[config.mk]
export PLATFORM = ihp-sg13g2
export DESIGN_NAME = muldiv_unit
export DESIGN_NICKNAME = d
export VERILOG_FILES = /design/src/rtl/muldiv_unit.sv
export SDC_FILE = /design/constraint.sdc
export NUM_CORES = 1
export LEC_CHECK = 0
export ABC_AREA = 1
export BUFFER_PORTS_ARGS = -buffer_cell sg13g2_buf_2
export CAP_MARGIN = 15
export CORE_ASPECT_RATIO = 1.1
export CORE_MARGIN = 24
export CORE_UTILIZATION = 47
export CTS_CLUSTER_SIZE = 8
export DETAILED_ROUTE_END_ITERATION = 12
export PLACE_DENSITY = 0.68
export SETUP_SLACK_MARGIN = 0.02
export SKIP_CTS_REPAIR_TIMING = 1
export SYNTH_ARGS = -nofsm -noshare
export SYNTH_HDL_FRONTEND = slang
export SYNTH_SLANG_ARGS = --single-unit
[constraint.sdc]
create_clock -name clock -period 3.3 [get_ports clock]
set_input_delay 0.66 -clock clock [delete_from_list [all_inputs] [get_ports clock]]
set_output_delay 0.66 -clock clock [all_outputs]
set_load 0.03 [all_outputs]
[src/rtl/muldiv_unit.sv]
// muldiv_unit: iterative multiply/divide producing the HI/LO register pair.
//
// Multiply is radix-2 shift-add on operand magnitudes. Divide is restoring
// division on operand magnitudes. Both take one bit per clock. The signs are
// applied in a final FIX cycle, so both datapaths only handle unsigned values.
//
// Ports:
//   clock     - system clock, rising edge
//   reset     - synchronous, active-low
//   start     - request an operation; honoured only when idle
//   op        - 00 mult, 01 multu, 10 div, 11 divu
//   a, b      - operands, captured on the accepting edge
//   busy      - operation in progress
//   done      - one-cycle pulse; hi/lo/div_zero valid from this cycle on
//   div_zero  - last completed divide had a zero divisor
//   hi, lo    - product upper/lower half, or remainder/quotient
module muldiv_unit #(
    parameter int WIDTH = 32
) (
    input  logic             clock,
    input  logic             reset,
    input  logic             start,
    input  logic [1:0]       op,
    input  logic [WIDTH-1:0] a,
    input  logic [WIDTH-1:0] b,
    output logic             busy,
    output logic             done,
    output logic             div_zero,
    output logic [WIDTH-1:0] hi,
    output logic [WIDTH-1:0] lo
);

    localparam int CW = $clog2(WIDTH + 1);

    typedef enum logic [1:0] {IDLE, RUN, FIX, ZDIV} state_t;

    state_t state, state_nxt;

    logic [CW-1:0]      cnt;
    logic               is_mul;
    logic               neg_a;
    logic               neg_b;
    // Multiply: addend (|a|). Divide: divisor (|b|).
    logic [WIDTH-1:0]   opnd;
    // Multiply: {partial product, remaining multiplier bits}.
    // Divide: low half holds the dividend and shifts quotient bits in.
    logic [2*WIDTH-1:0] acc;
    logic [WIDTH:0]     rem;

    logic             last;
    logic             sgn_in;
    logic [WIDTH-1:0] abs_a;
    logic [WIDTH-1:0] abs_b;

    // Datapath step values.
    logic [WIDTH:0]     sum;
    logic [2*WIDTH-1:0] mul_nxt;
    logic [WIDTH:0]     shl;
    logic [WIDTH+1:0]   diff;
    logic               ge;

    // Sign-fixed results.
    logic [2*WIDTH-1:0] prod;
    logic [WIDTH-1:0]   quot;
    logic [WIDTH-1:0]   remd;

    assign last   = (cnt == CW'(WIDTH - 1));
    assign sgn_in = ~op[0];
    // The negation of the most negative value wraps to itself. Read as
    // unsigned, that is the correct magnitude 2^(WIDTH-1).
    assign abs_a  = (sgn_in && a[WIDTH-1]) ? -a : a;
    assign abs_b  = (sgn_in && b[WIDTH-1]) ? -b : b;

    always_comb begin
        sum     = {1'b0, acc[2*WIDTH-1:WIDTH]} + (acc[0] ? {1'b0, opnd} : '0);
        mul_nxt = {sum, acc[WIDTH-1:1]};
        shl     = {rem[WIDTH-1:0], acc[WIDTH-1]};
        // One extra bit so that the borrow shows whether the trial subtract fits.
        diff    = {1'b0, shl} - {2'b00, opnd};
        ge      = ~diff[WIDTH+1];
    end

    always_comb begin
        prod = (neg_a ^ neg_b) ? -acc : acc;
        quot = (neg_a ^ neg_b) ? -acc[WIDTH-1:0] : acc[WIDTH-1:0];
        remd = neg_a ? -rem[WIDTH-1:0] : rem[WIDTH-1:0];
    end

    always_comb begin
        state_nxt = state;
        case (state)
            IDLE: if (start) state_nxt = (op[1] && b == '0) ? ZDIV : RUN;
            RUN:  if (last)  state_nxt = FIX;
            FIX:             state_nxt = IDLE;
            ZDIV:            state_nxt = IDLE;
            default:         state_nxt = IDLE;
        endcase
    end

    always_ff @(posedge clock) begin
        if (!reset) state <= IDLE;
        else        state <= state_nxt;
    end

    always_ff @(posedge clock) begin
        if (!reset) begin
            cnt      <= '0;
            busy     <= 1'b0;
            done     <= 1'b0;
            div_zero <= 1'b0;
            hi       <= '0;
            lo       <= '0;
            is_mul   <= 1'b0;
            neg_a    <= 1'b0;
            neg_b    <= 1'b0;
            opnd     <= '0;
            acc      <= '0;
            rem      <= '0;
        end else begin
            done <= 1'b0;
            case (state)
                IDLE: begin
                    if (start) begin
                        busy   <= 1'b1;
                        cnt    <= '0;
                        is_mul <= ~op[1];
                        neg_a  <= sgn_in & a[WIDTH-1];
                        neg_b  <= sgn_in & b[WIDTH-1];
                        opnd   <= op[1] ? abs_b : abs_a;
                        acc    <= {{WIDTH{1'b0}}, (op[1] ? abs_a : abs_b)};
                        rem    <= '0;
                    end
                end
                RUN: begin
                    if (is_mul) begin
                        acc <= mul_nxt;
                    end else begin
                        acc <= {acc[2*WIDTH-1:WIDTH], acc[WIDTH-2:0], ge};
                        rem <= ge ? diff[WIDTH:0] : shl;
                    end
                    cnt <= cnt + 1'b1;
                    if (last) begin
                        busy <= 1'b0;
                        cnt  <= '0;
                    end
                end
                FIX: begin
                    if (is_mul) begin
                        hi <= prod[2*WIDTH-1:WIDTH];
                        lo <= prod[WIDTH-1:0];
                    end else begin
                        hi <= remd;
                        lo <= quot;
                    end
                    done     <= 1'b1;
                    div_zero <= 1'b0;
                end
                ZDIV: begin
                    busy     <= 1'b0;
                    done     <= 1'b1;
                    div_zero <= 1'b1;
                end
                default: ;
            endcase
        end
    end

endmodule

# Word level (Yosys, flattened, before mapping)
# Index checks and enable logic that the tools add are counted.
# classes
n_addsub	8
eq_ne	8
muxes	29
n_bitwise	6
n_reduce_logical	15
# op_table
op	n
$mux W32	12
$mux W64	3
$neg A32 Y32	4
$pmux W64 S2	1
$neg A64 Y64	1
$pmux W32 S2	1
$sub A33 B32 Y34	1
$add A32 B32 Y33	1
$logic_not A32 Y1	1
$mux W6	2
$pmux W6 S2	1
$reduce_and A3 Y1	3
$ne A2 B2 Y1 const B	4
$add A6 B1 Y6 const B	1
$eq A6 B5 Y1 const B	1
$mux W2	3
$pmux W2 S3	1
$reduce_and A2 Y1	3
$eq A2 B2 Y1 const B	2
$reduce_bool A2 Y1	2
$logic_and A1 B1 Y1	3
$mux W1	3
$not A1 Y1	3
$pmux W1 S3	1
other kinds (7)	8
# word_totals
reg_bits	206
input_bits	69
output_inout_bits	67
word_cells	80

# Longest topological paths before layout
# Gate-level depths: netlist of run 1.
# depth
depth_word	6
depth_mapped	41
ltp_nobuf	40

# Least setup slack after synthesis of run 1
# Ideal clock, no wire load.
# synth_timing
kind	input to register
startpoint	input port b[0]
endpoint	register acc[31]
t_arrival_ps	3350
required_ps	3161
slack_ps	-188
stages	32
path_cell_list	buf_4 > nand3b_1 > nand2b_1 > nor2_1 > inv_1 > nor2_1 > inv_1 > nor2_1 > nand3b_1 > nor2_1 > inv_1 > nor3_1 > nand2b_1 > nor2_1 > inv_1 > nor3_1 > nand3_1 > nor2_1 > nand3_1 > nor2_1 > nand2b_1 > nor3_1 > nand2b_1 > nor2_1 > nand2_1 > nor2_1 > nand2b_1 > nor2_1 > o21ai_1 > o21ai_1 > nand2_1 > a221oi_1
# synth_between
elab_chain_len	5
# synth_lines
element	line	source
start: declaration	25	input logic [WIDTH-1:0] b,
$neg A32 Y32	72	assign abs_b = (sgn_in && b[WIDTH-1]) ? -b : b;
$mux W32	72	
$mux W32	130	acc <= {{WIDTH{1'b0}}, (op[1] ? abs_a : abs_b)};
$mux W64	123	if (start) begin
$pmux W64 S2	121	case (state)
end signal: assignment	130	
end signal: assignment	136	acc <= mul_nxt;
end signal: assignment	138	acc <= {acc[2*WIDTH-1:WIDTH], acc[WIDTH-2:0], ge};
end: declaration	47	logic [2*WIDTH-1:0] acc;
# Every way passes these cells. The select of a mux whose other input is x is not followed.
# A chain may end at the register's enable or synchronous reset.

# Worst setup path in the final report of run 1
# layout_timing
startpoint	register acc[0]
endpoint	register hi[31]
# layout_between
elab_chain_len	3
# layout_lines
element	line	source
$neg A64 Y64	84	prod = (neg_a ^ neg_b) ? -acc : acc;
$mux W64	84	
$mux W32	148	if (is_mul) begin
end signal: assignment	149	hi <= prod[2*WIDTH-1:WIDTH];
end signal: assignment	152	hi <= remd;
end: declaration	29	output logic [WIDTH-1:0] hi,
# Every way passes these cells.

==> results of run 1 <==
## Yosys cell counts, drive strengths merged
master	instances
buf	220
xnor2	73
inv	230
a21oi	346
nand2b	56
o21ai	223
or2	1
nor3	88
a22oi	17
nor2	283
nor2b	39
a21o	6
nand2	368
xor2	41
nand3b	21
dfrbpq	206
a221oi	59
and3	8
nand4	4
nand3	104
tiehi	1
mux2	1
and2	2
## through the flow
step	std cells	setup WS, ns	hold WS (ns)	utilization
after global placement	2914	-0.414	0.281	0.544
after global routing	3052	-0.464	0.309	0.598
after floorplan	2602	-0.0664	0.265	-
after CTS	2948	-0.134	0.291	0.566
final	3052	-0.188	0.294	0.598
after detailed placement	2914	-0.456	0.283	0.544
## cell families after synthesis
family,count (synthesis),share of synthesized area
xor+xnor,114,0.0570
flops,206,0.347
simple gates,974,0.275
compound gates,651,0.217
buf+inv,450,0.103
mux,1,0.000625
other cells,1,0.000250
## placed cells by master, fill, tap and decap left out, drive strengths merged
cell type,instances
mux2,1
nor3,88
nand2b,56
nor2,283
a221oi,59
a21o,6
a21oi,346
nand3,104
nand2,368
inv,231
nand3b,21
xnor2,73
nor2b,39
or2,1
dfrbpq,206
and3,8
xor2,41
o21ai,223
buf,669
tiehi,206
a22oi,17
nand4,4
and2,2
## worst register-to-register path, delay by kind of cell (launching register included)
kind,cells,stage delay [ns]
AND/OR/NAND/NOR,33,2.88
buffers and inverters,2,0.21
flip-flops,1,0.19
AO/OA/AOI/OAI,1,0.09
## power breakdown
group	total [mW]	switching, mW	internal, mW
clock network	2.12	0.785	1.34
registers	4.00	0.227	3.77
logic	5.57	3.11	2.45
## area by class of cell
class / count / area [sq um]
clock buffer: 33 / 1390
clock inverter: 1 / 7.26
fill: 3463 / 24400
inverter: 230 / 1340
multi-input combinational: 1740 / 16700
sequential: 206 / 10100
tie: 206 / 1500
timing repair buffer: 636 / 5410
## registers in the layout, summed over array words and instances, names as in the netlist
| signal | flops |
|---|---|
| hi | 32 |
| done | 1 |
| busy | 1 |
| is_mul | 1 |
| cnt | 6 |
| lo | 32 |
| neg_b | 1 |
| neg_a | 1 |
| acc | 64 |
| opnd | 32 |
| rem | 32 |
| state | 2 |
| div_zero | 1 |
## path summary, 6_finish.rpt
| path | start | to | slack, ns | cells past startpoint |
|---|---|---|---|---|
| worst max-delay path | acc[0] | hi[31] | -0.19 | 36 |
| worst min-delay path | lo[17] | lo[17] | 0.29 | 2 |
| worst max register to register | acc[0] | hi[31] | -0.19 | 36 |
| worst min register to register | lo[17] | lo[17] | 0.29 | 2 |
## layer usage
metal / track usage / share of wire / vias to the layer above
Metal2: 0.312 / 0.50 / 8507
Metal3: 0.169 / 0.39 / 1049
Metal4: 0.00922 / 0.10 / 16
Metal1: - / - / 9137
Metal5: 0 / 0.0012 / -
==> flow_metrics.env, run 1 <==
export IMPL_status="finished, violations left"
export IMPL_violations="negative setup slack"
export IMPL_place_hpwl_um=67000
export IMPL_fin_tns_setup_ns=-1.95
export IMPL_cts_tree="built"
export IMPL_synthToLayoutAreaGrowth_pct=25.3
export IMPL_wl_metal4_um=8650
export IMPL_cts_root_buf="buf_8"
export IMPL_yosysUniqueCellTypes=34
export IMPL_dieHeight_um=309
export IMPL_insertion_delay_ns=0.32
export IMPL_routed_wl_metal3_um=33100
export IMPL_fmax_ghz=0.287
export IMPL_p_leak_nw=1690
export IMPL_cp_max_fo=5
export IMPL_first_pass_iters=5
export IMPL_seq_area_frac_synth=0.347
export IMPL_antenna_cells=0
export IMPL_nWellTaps=0
export IMPL_placed_area_sq_um=33100
export IMPL_ys_warn_count=1
export IMPL_slew_viol_final=0
export IMPL_p_per_area_nw_per_um2=321
export IMPL_wire_per_inst_um=27.5
export IMPL_antenna_found_initial=0
export IMPL_syn_area_sq_um=29000
export IMPL_max_cap_viol_count=0
export IMPL_crit_buf_inv=2
export IMPL_drc_errors=0
export IMPL_min_path_type="flip-flop to flip-flop"
export IMPL_finalWorstSetupSlack_ns=-0.188
export IMPL_synth_cells=2397
export IMPL_wl_metal2_um=42000
export IMPL_ant_nets=0
export IMPL_path_clk_slew_ns=0.03
export IMPL_layout_drive_gt1_share=0.146
export IMPL_relSlewSlack=0.819
export IMPL_detail_route_wirelength_um=83900
export IMPL_numCtsBuffers=31
export IMPL_grt_first_pass_wirelength_um=120000
export IMPL_hold_viol=0
export IMPL_die_width_um=285
export IMPL_initial_core_util=0.478
export IMPL_crit_type="flip-flop to flip-flop"
export IMPL_clock_sinks=206
export IMPL_row_count=68
export IMPL_yosys_area_top_type="dfrbpq_1"
export IMPL_synth_area_leaders="dfrbpq_1, a21oi_1, nand2_1"
export IMPL_slowest_delay_ns=0.19
export IMPL_grt_pass1_vias=16700
export IMPL_period_share=1.06
export IMPL_setup_violations=21
export IMPL_post_route_cell_area_sq_um=36400
export IMPL_syn_area_per_cell_sq_um=12.1
export IMPL_clockBufferDepth=3
export IMPL_htree_levels=2
export IMPL_crit_slowest_cell="dfrbpq_2"
export IMPL_drt_iter0_markers=1595
export IMPL_detail_route_vias_per_cell=6.13
export IMPL_design_portCount=136
export IMPL_total_power_mw=11.7
export IMPL_start_kind="flip-flop"
export IMPL_period_needed_ns=3.49
export IMPL_ir_worst_vdd_uv=24300
export IMPL_portBuffers=135
export IMPL_final_setup_skew_ns=0.00750
export IMPL_worstPathArrival_ns=3.67
export IMPL_drv_fanout=0
export IMPL_crit_required_ns=3.49
export IMPL_overflow=0
export IMPL_gp_congestion=0.547
export IMPL_ys_ff_latch=206
export IMPL_rsz0062_at_grt="true"
export IMPL_crit_top_cell="nand2_2"
export IMPL_vias=18700
export IMPL_final_net_count=3120
export IMPL_crit_family="simple AND/OR/NAND/NOR gates"
export IMPL_synth_top_cell_area_share=0.347
export IMPL_core_sq_um=60800
export IMPL_critPathCaptureType="flip-flop"
export IMPL_grt_max_degree=9
export IMPL_dieArea_sq_um=88000
export IMPL_track_usage=0.118
export IMPL_worst_pin_slew_ns=0.454
Note: power is estimated with default switching activity, not from simulation.
==> run 2, diff against run 1 <==
--- a/config.mk
+++ b/config.mk
@@ -5,15 +5,14 @@
 export SDC_FILE = /design/constraint.sdc
 export NUM_CORES = 1
 export LEC_CHECK = 0
-export ABC_AREA = 1
 export BUFFER_PORTS_ARGS = -buffer_cell sg13g2_buf_2
 export CAP_MARGIN = 15
-export CORE_ASPECT_RATIO = 1.1
+export CORE_ASPECT_RATIO = 0.9
 export CORE_MARGIN = 24
 export CORE_UTILIZATION = 47
 export CTS_CLUSTER_SIZE = 8
 export DETAILED_ROUTE_END_ITERATION = 12
-export PLACE_DENSITY = 0.68
+export PLACE_DENSITY = 0.67
 export SETUP_SLACK_MARGIN = 0.02
 export SKIP_CTS_REPAIR_TIMING = 1
 export SYNTH_ARGS = -nofsm -noshare
==> run 2 against run 1 <==
  * The flow now finishes without violations
  * Wire length fell by 4.8%
  * Clock-buffer cell count stayed put
  * Hold slack lost 0.0029 ns
  * Combinational power shrank 76%
  * Cell count shrank 5.0%
  * Power shrank 38%
  * Critical endpoint is now rem[29]
==> flow_metrics.env, run 2 <==
export IMPL_min_path_type="flip-flop to flip-flop"
export IMPL_design_portCount=136
export IMPL_grt_max_degree=9
export IMPL_gp_congestion=0.546
export IMPL_critPathCaptureType="flip-flop"
export IMPL_period_share=0.936
export IMPL_yosys_area_top_type="dfrbpq_1"
export IMPL_synthToLayoutAreaGrowth_pct=11.0
export IMPL_ant_nets=0
export IMPL_overflow=0
export IMPL_setup_violations=0
export IMPL_synth_top_flop_cell="dfrbpq_1"
export IMPL_layout_common_cells="nor2_1, nand2_1, buf_1"
export IMPL_row_count=65
export IMPL_place_hpwl_um=65300
export IMPL_status="finished, final reports clean"
export IMPL_slew_viol_final=0
export IMPL_mostFrequentLayoutCell="nor2_1"
export IMPL_die_width_um=326
export IMPL_cts_root_buf="buf_16"
export IMPL_syn_area_per_cell_sq_um=12.7
export IMPL_antenna_cells=0
export IMPL_routed_wl_metal3_um=37000
export IMPL_grt_pass1_vias=17400
export IMPL_initial_core_util=0.479
export IMPL_crit_type="flip-flop to flip-flop"
export IMPL_cts_tree="built"
export IMPL_ys_top_cells_by_count="nor2_1, nand2_1, buf_1"
export IMPL_wl_metal4_um=3400
export IMPL_antenna_found_initial=0
export IMPL_hold_viol=0
export IMPL_insertion_delay_ns=0.26
export IMPL_clockBufferDepth=3
export IMPL_finalWorstSetupSlack_ns=0.210
export IMPL_drc_errors=0
export IMPL_ys_warn_count=1
export IMPL_cp_max_fo=7
export IMPL_crit_required_ns=3.44
export IMPL_yosysMostFrequentCell="nor2_1"
export IMPL_grt_first_pass_wirelength_um=121000
export IMPL_layout_drive_gt1_share=0.0797
export IMPL_detail_route_vias_per_cell=6.10
export IMPL_drt_iter0_markers=941
export IMPL_core_sq_um=68300
export IMPL_syn_area_sq_um=32700
export IMPL_final_net_count=2968
export IMPL_dp_cells=2848
export IMPL_period_needed_ns=3.09
export IMPL_first_pass_iters=5
export IMPL_dieHeight_um=298
export IMPL_vias=17700
export IMPL_seq_area_frac_synth=0.309
export IMPL_holdWs_ns=0.291
export IMPL_final_setup_skew_ns=0.00826
export IMPL_htree_levels=2
export IMPL_highest_layer="Metal5"
export IMPL_dpl_worst_slack_ns=-0.0141
export IMPL_detail_route_wirelength_um=79800
export IMPL_yosysUniqueCellTypes=38
export IMPL_largest_reg_flops=64
export IMPL_p_per_area_nw_per_um2=199
export IMPL_numCtsBuffers=31
export IMPL_synth_area_leaders="dfrbpq_1, nor2_1, xnor2_1"
export IMPL_track_usage=0.104
export IMPL_nWellTaps=0
export IMPL_dieArea_sq_um=97300
export IMPL_largest_register="acc"
export IMPL_synth_cells=2567
export IMPL_worstPathArrival_ns=3.23
export IMPL_wire_per_inst_um=27.5
export IMPL_fmax_ghz=0.324
export IMPL_start_kind="flip-flop"
export IMPL_p_leak_nw=2140
export IMPL_worst_pin_slew_ns=0.633
export IMPL_ys_ff_latch=206
export IMPL_clock_sinks=206
export IMPL_path_clk_slew_ns=0.03
export IMPL_synth_top_cell_area_share=0.309
export IMPL_portBuffers=135
export IMPL_max_cap_viol_count=0
export IMPL_total_power_mw=7.21
export IMPL_ir_worst_vdd_uv=6880
export IMPL_wl_metal2_um=39300
export IMPL_drv_fanout=0
export IMPL_stdcell_count=2900
export IMPL_relSlewSlack=0.747
run 2: report_power, final:
group	total (mW)	internal [mW]	switching [mW]
clock	2.26	1.46	0.806
combinational	1.36	0.537	0.818
sequential	3.59	3.50	0.0898
run 2: worst max-delay path: stages, from the launching register on:
cell      delay [ns]
dfrbpq_1        0.24
inv_1           0.11
a221oi_1        0.23
a221oi_1        0.12
buf_2           0.12
buf_1           0.07
o21ai_1         0.09
nand4_1         0.11
buf_2           0.12
nand2b_1        0.11
a221oi_1        0.19
o21ai_1         0.11
a22oi_1         0.13
buf_2           0.15
nor3_2          0.07
buf_1           0.14
nor4_1          0.19
o21ai_1         0.10
nand3_1         0.09
buf_1           0.10
xnor2_1         0.06
nor2_1          0.08
xor2_1          0.12
a21o_1          0.11
run 2: per-layer routing:
metal,GRT usage,up-vias
Metal5,0.000140,-
Metal4,0.000869,8
Metal3,0.174,544
Metal2,0.248,8062
Metal1,-,9088
run 2: path summary, 6_finish.rpt:
path / from / depth (start not counted) / to / slack [ns]
worst max-delay path: opnd[2] / 23 / rem[29] / 0.21
worst min-delay path: hi[18] / 2 / hi[18] / 0.29
worst max register to register: opnd[2] / 23 / rem[29] / 0.21
worst min register to register: hi[18] / 2 / hi[18] / 0.29
run 2: cell type report:
type	instances	area (sq um)
clock buffers	33	1500
repair buffers	401	3220
tie cells	206	1500
fillers	4074	32000
flip-flops and latches	206	10100
inverters	99	539
multi-input cells	1954	19500
clock inverters	1	7.26
run 2: cells by family after synthesis:
logic type | Yosys count | synth area share
DFF | 206 | 0.309
other | 1 | 0.000222
AOI/OAI and AO/OA | 539 | 0.161
muxes | 66 | 0.0366
xor gates and xnor gates | 269 | 0.119
and+or+nand+nor | 1080 | 0.277
buffers and inverters | 406 | 0.0972
run 2: metrics by stage:
| stage | utilization | setup TNS (ns) | instance area, sq um |
|---|---|---|---|
| final | 0.532 | 0 | 36300 |
| after global routing | 0.532 | -0.00852 | 36300 |
| after detailed placement | 0.507 | -0.0141 | 34600 |
| after floorplan | - | 0 | 34200 |
| after CTS | 0.529 | 0 | 36100 |
| after global placement | 0.507 | 0 | 34600 |
==> run 3, diff against run 2 <==
--- a/config.mk
+++ b/config.mk
@@ -8,7 +8,7 @@
 export BUFFER_PORTS_ARGS = -buffer_cell sg13g2_buf_2
 export CAP_MARGIN = 15
 export CORE_ASPECT_RATIO = 0.9
-export CORE_MARGIN = 24
+export CORE_MARGIN = 25
 export CORE_UTILIZATION = 47
 export CTS_CLUSTER_SIZE = 8
 export DETAILED_ROUTE_END_ITERATION = 12
==> run 3 against run 2 <==
  * Non-clock buffer count increased by 27
  * Sequential cell count unchanged
  * Cell count increased by 0.93%
  * Power increased by 0.32%
  * First-iteration DRC count increased by 18%
  * Largest cell class unchanged
==> flow_metrics.env, run 3 (synthesized netlist as in run 2, its figures left out) <==
export IMPL_status="finished, final reports clean"
export IMPL_drc_errors=0
export IMPL_wl_metal4_um=4560
export IMPL_grt_first_pass_wirelength_um=122000
export IMPL_portBuffers=135
export IMPL_slew_viol_final=0
export IMPL_r2r_slack_ns=0.24
export IMPL_wire_per_inst_um=27.8
export IMPL_critPathCaptureType="flip-flop"
export IMPL_crit_end="rem[30]"
export IMPL_dpl_worst_slack_ns=0.0370
export IMPL_r2r_start="opnd[0]"
export IMPL_nFillCells=4039
export IMPL_multi_input_area_sq_um=19500
export IMPL_r2r_end="rem[30]"
export IMPL_crit_type="flip-flop to flip-flop"
export IMPL_max_cap_viol_count=0
export IMPL_mostFrequentLayoutCell="nor2_1"
export IMPL_clockBufferDepth=3
export IMPL_fmax_ghz=0.327
export IMPL_grt_pass1_vias=17500
export IMPL_dieHeight_um=300
export IMPL_numCtsBuffers=31
export IMPL_relSlewSlack=0.707
export IMPL_track_usage=0.105
export IMPL_row_count=65
export IMPL_core_sq_um=68200
export IMPL_insertion_delay_ns=0.26
export IMPL_p_per_area_nw_per_um2=198
export IMPL_grt_max_degree=9
export IMPL_finalWorstSetupSlack_ns=0.241
export IMPL_p_leak_nw=2120
export IMPL_largest_reg_flops=64
export IMPL_initial_core_util=0.480
export IMPL_die_width_um=328
export IMPL_path_clk_slew_ns=0.03
export IMPL_crit_required_ns=3.42
export IMPL_detail_route_vias_per_cell=6.14
export IMPL_htree_levels=2
export IMPL_period_needed_ns=3.06
export IMPL_worstPathArrival_ns=3.18
export IMPL_largest_register="acc"
export IMPL_vias=18000
export IMPL_register_area_sq_um=10100
export IMPL_dieArea_sq_um=98500
export IMPL_place_hpwl_um=66300
export IMPL_design_portCount=136
export IMPL_nWellTaps=0
export IMPL_synthToLayoutAreaGrowth_pct=11.8
export IMPL_ir_worst_vdd_uv=5500
export IMPL_cp_max_fo=7
export IMPL_hold_viol=0
export IMPL_start_kind="flip-flop"
export IMPL_cts_root_buf="buf_16"
export IMPL_routed_wl_metal3_um=37800
export IMPL_cts_tree="built"
export IMPL_layout_common_cells="nor2_1, nand2_1, buf_1"
export IMPL_clock_sinks=206
export IMPL_drv_fanout=0
export IMPL_detail_route_wirelength_um=81500
export IMPL_setup_violations=0
export IMPL_final_net_count=2995
export IMPL_first_pass_iters=7
export IMPL_r2r_cells=21
export IMPL_wl_metal2_um=39000
export IMPL_drt_iter0_markers=1111
export IMPL_crit_start="opnd[0]"
export IMPL_gp_congestion=0.558
export IMPL_period_share=0.927
export IMPL_antenna_cells=0
export IMPL_ant_nets=0
export IMPL_final_setup_skew_ns=0.0109
export IMPL_overflow=0
export IMPL_fin_tns_setup_ns=0
export IMPL_worst_pin_slew_ns=0.734
export IMPL_min_path_type="flip-flop to flip-flop"
export IMPL_layout_drive_gt1_share=0.0830
export IMPL_antenna_found_initial=0
-- run 3: per-layer routing --
| layer | track usage | share of wire |
|---|---|---|
| Metal3 | 0.176 | 0.46 |
| Metal4 | 0.00350 | 0.056 |
| Metal2 | 0.247 | 0.48 |
| Metal5 | 0 | 0.0015 |
-- run 3: worst min-delay path by stage --
stage / cells after the start / from / endpoint
final: 2 / hi[26] / hi[26]
after detailed placement: 2 / hi[26] / hi[26]
after global placement: 2 / hi[26] / hi[26]
after global routing: 2 / hi[26] / hi[26]
after floorplan: 2 / cnt[5] / cnt[5]
after CTS: 2 / hi[26] / hi[26]
-- run 3: layout make-up --
type	count	share of cell area
clock buffers	33	0.0409
repair buffers	428	0.0943
clock inverters	1	0.000198
inverters	99	0.0148
tie cells	206	0.0409
flip-flops and latches	206	0.276
multi-input cells	1954	0.533
-- run 3: worst max-delay path, stage by stage (launching register included) --
cell and delay (ns):
dfrbpq_1 0.23, nand2b_2 0.10, a221oi_1 0.21, a221oi_1 0.12
buf_2 0.11, o21ai_1 0.12, nand4_1 0.12, buf_2 0.15
nand2b_1 0.11, a221oi_1 0.19, o21ai_1 0.12, a22oi_1 0.12
buf_2 0.16, nor4_2 0.08, buf_1 0.15, nor4_1 0.17
o21ai_1 0.11, nand3_1 0.10, and4_1 0.20, nor4_2 0.05
xor2_1 0.10, o21ai_1 0.09
-- run 3: report_power, final --
group	switching (mW)	internal, mW	total, mW
sequential	0.0896	3.50	3.59
combinational	0.826	0.545	1.37
clock	0.813	1.46	2.27
-- run 3: through the flow --
step	hold WS [ns]	area (sq um)	std cells	power (mW)	utilization
4_1_cts	0.292	36300	2909	7.20	0.533
3_3_place_gp	0.278	34800	2875	4.91	0.511
2_1_floorplan	0.267	34200	2772	4.63	-
6_report	0.288	36600	2927	7.23	0.537
5_1_grt	0.305	36600	2927	7.48	0.537
3_5_place_dp	0.285	34800	2875	4.94	0.511
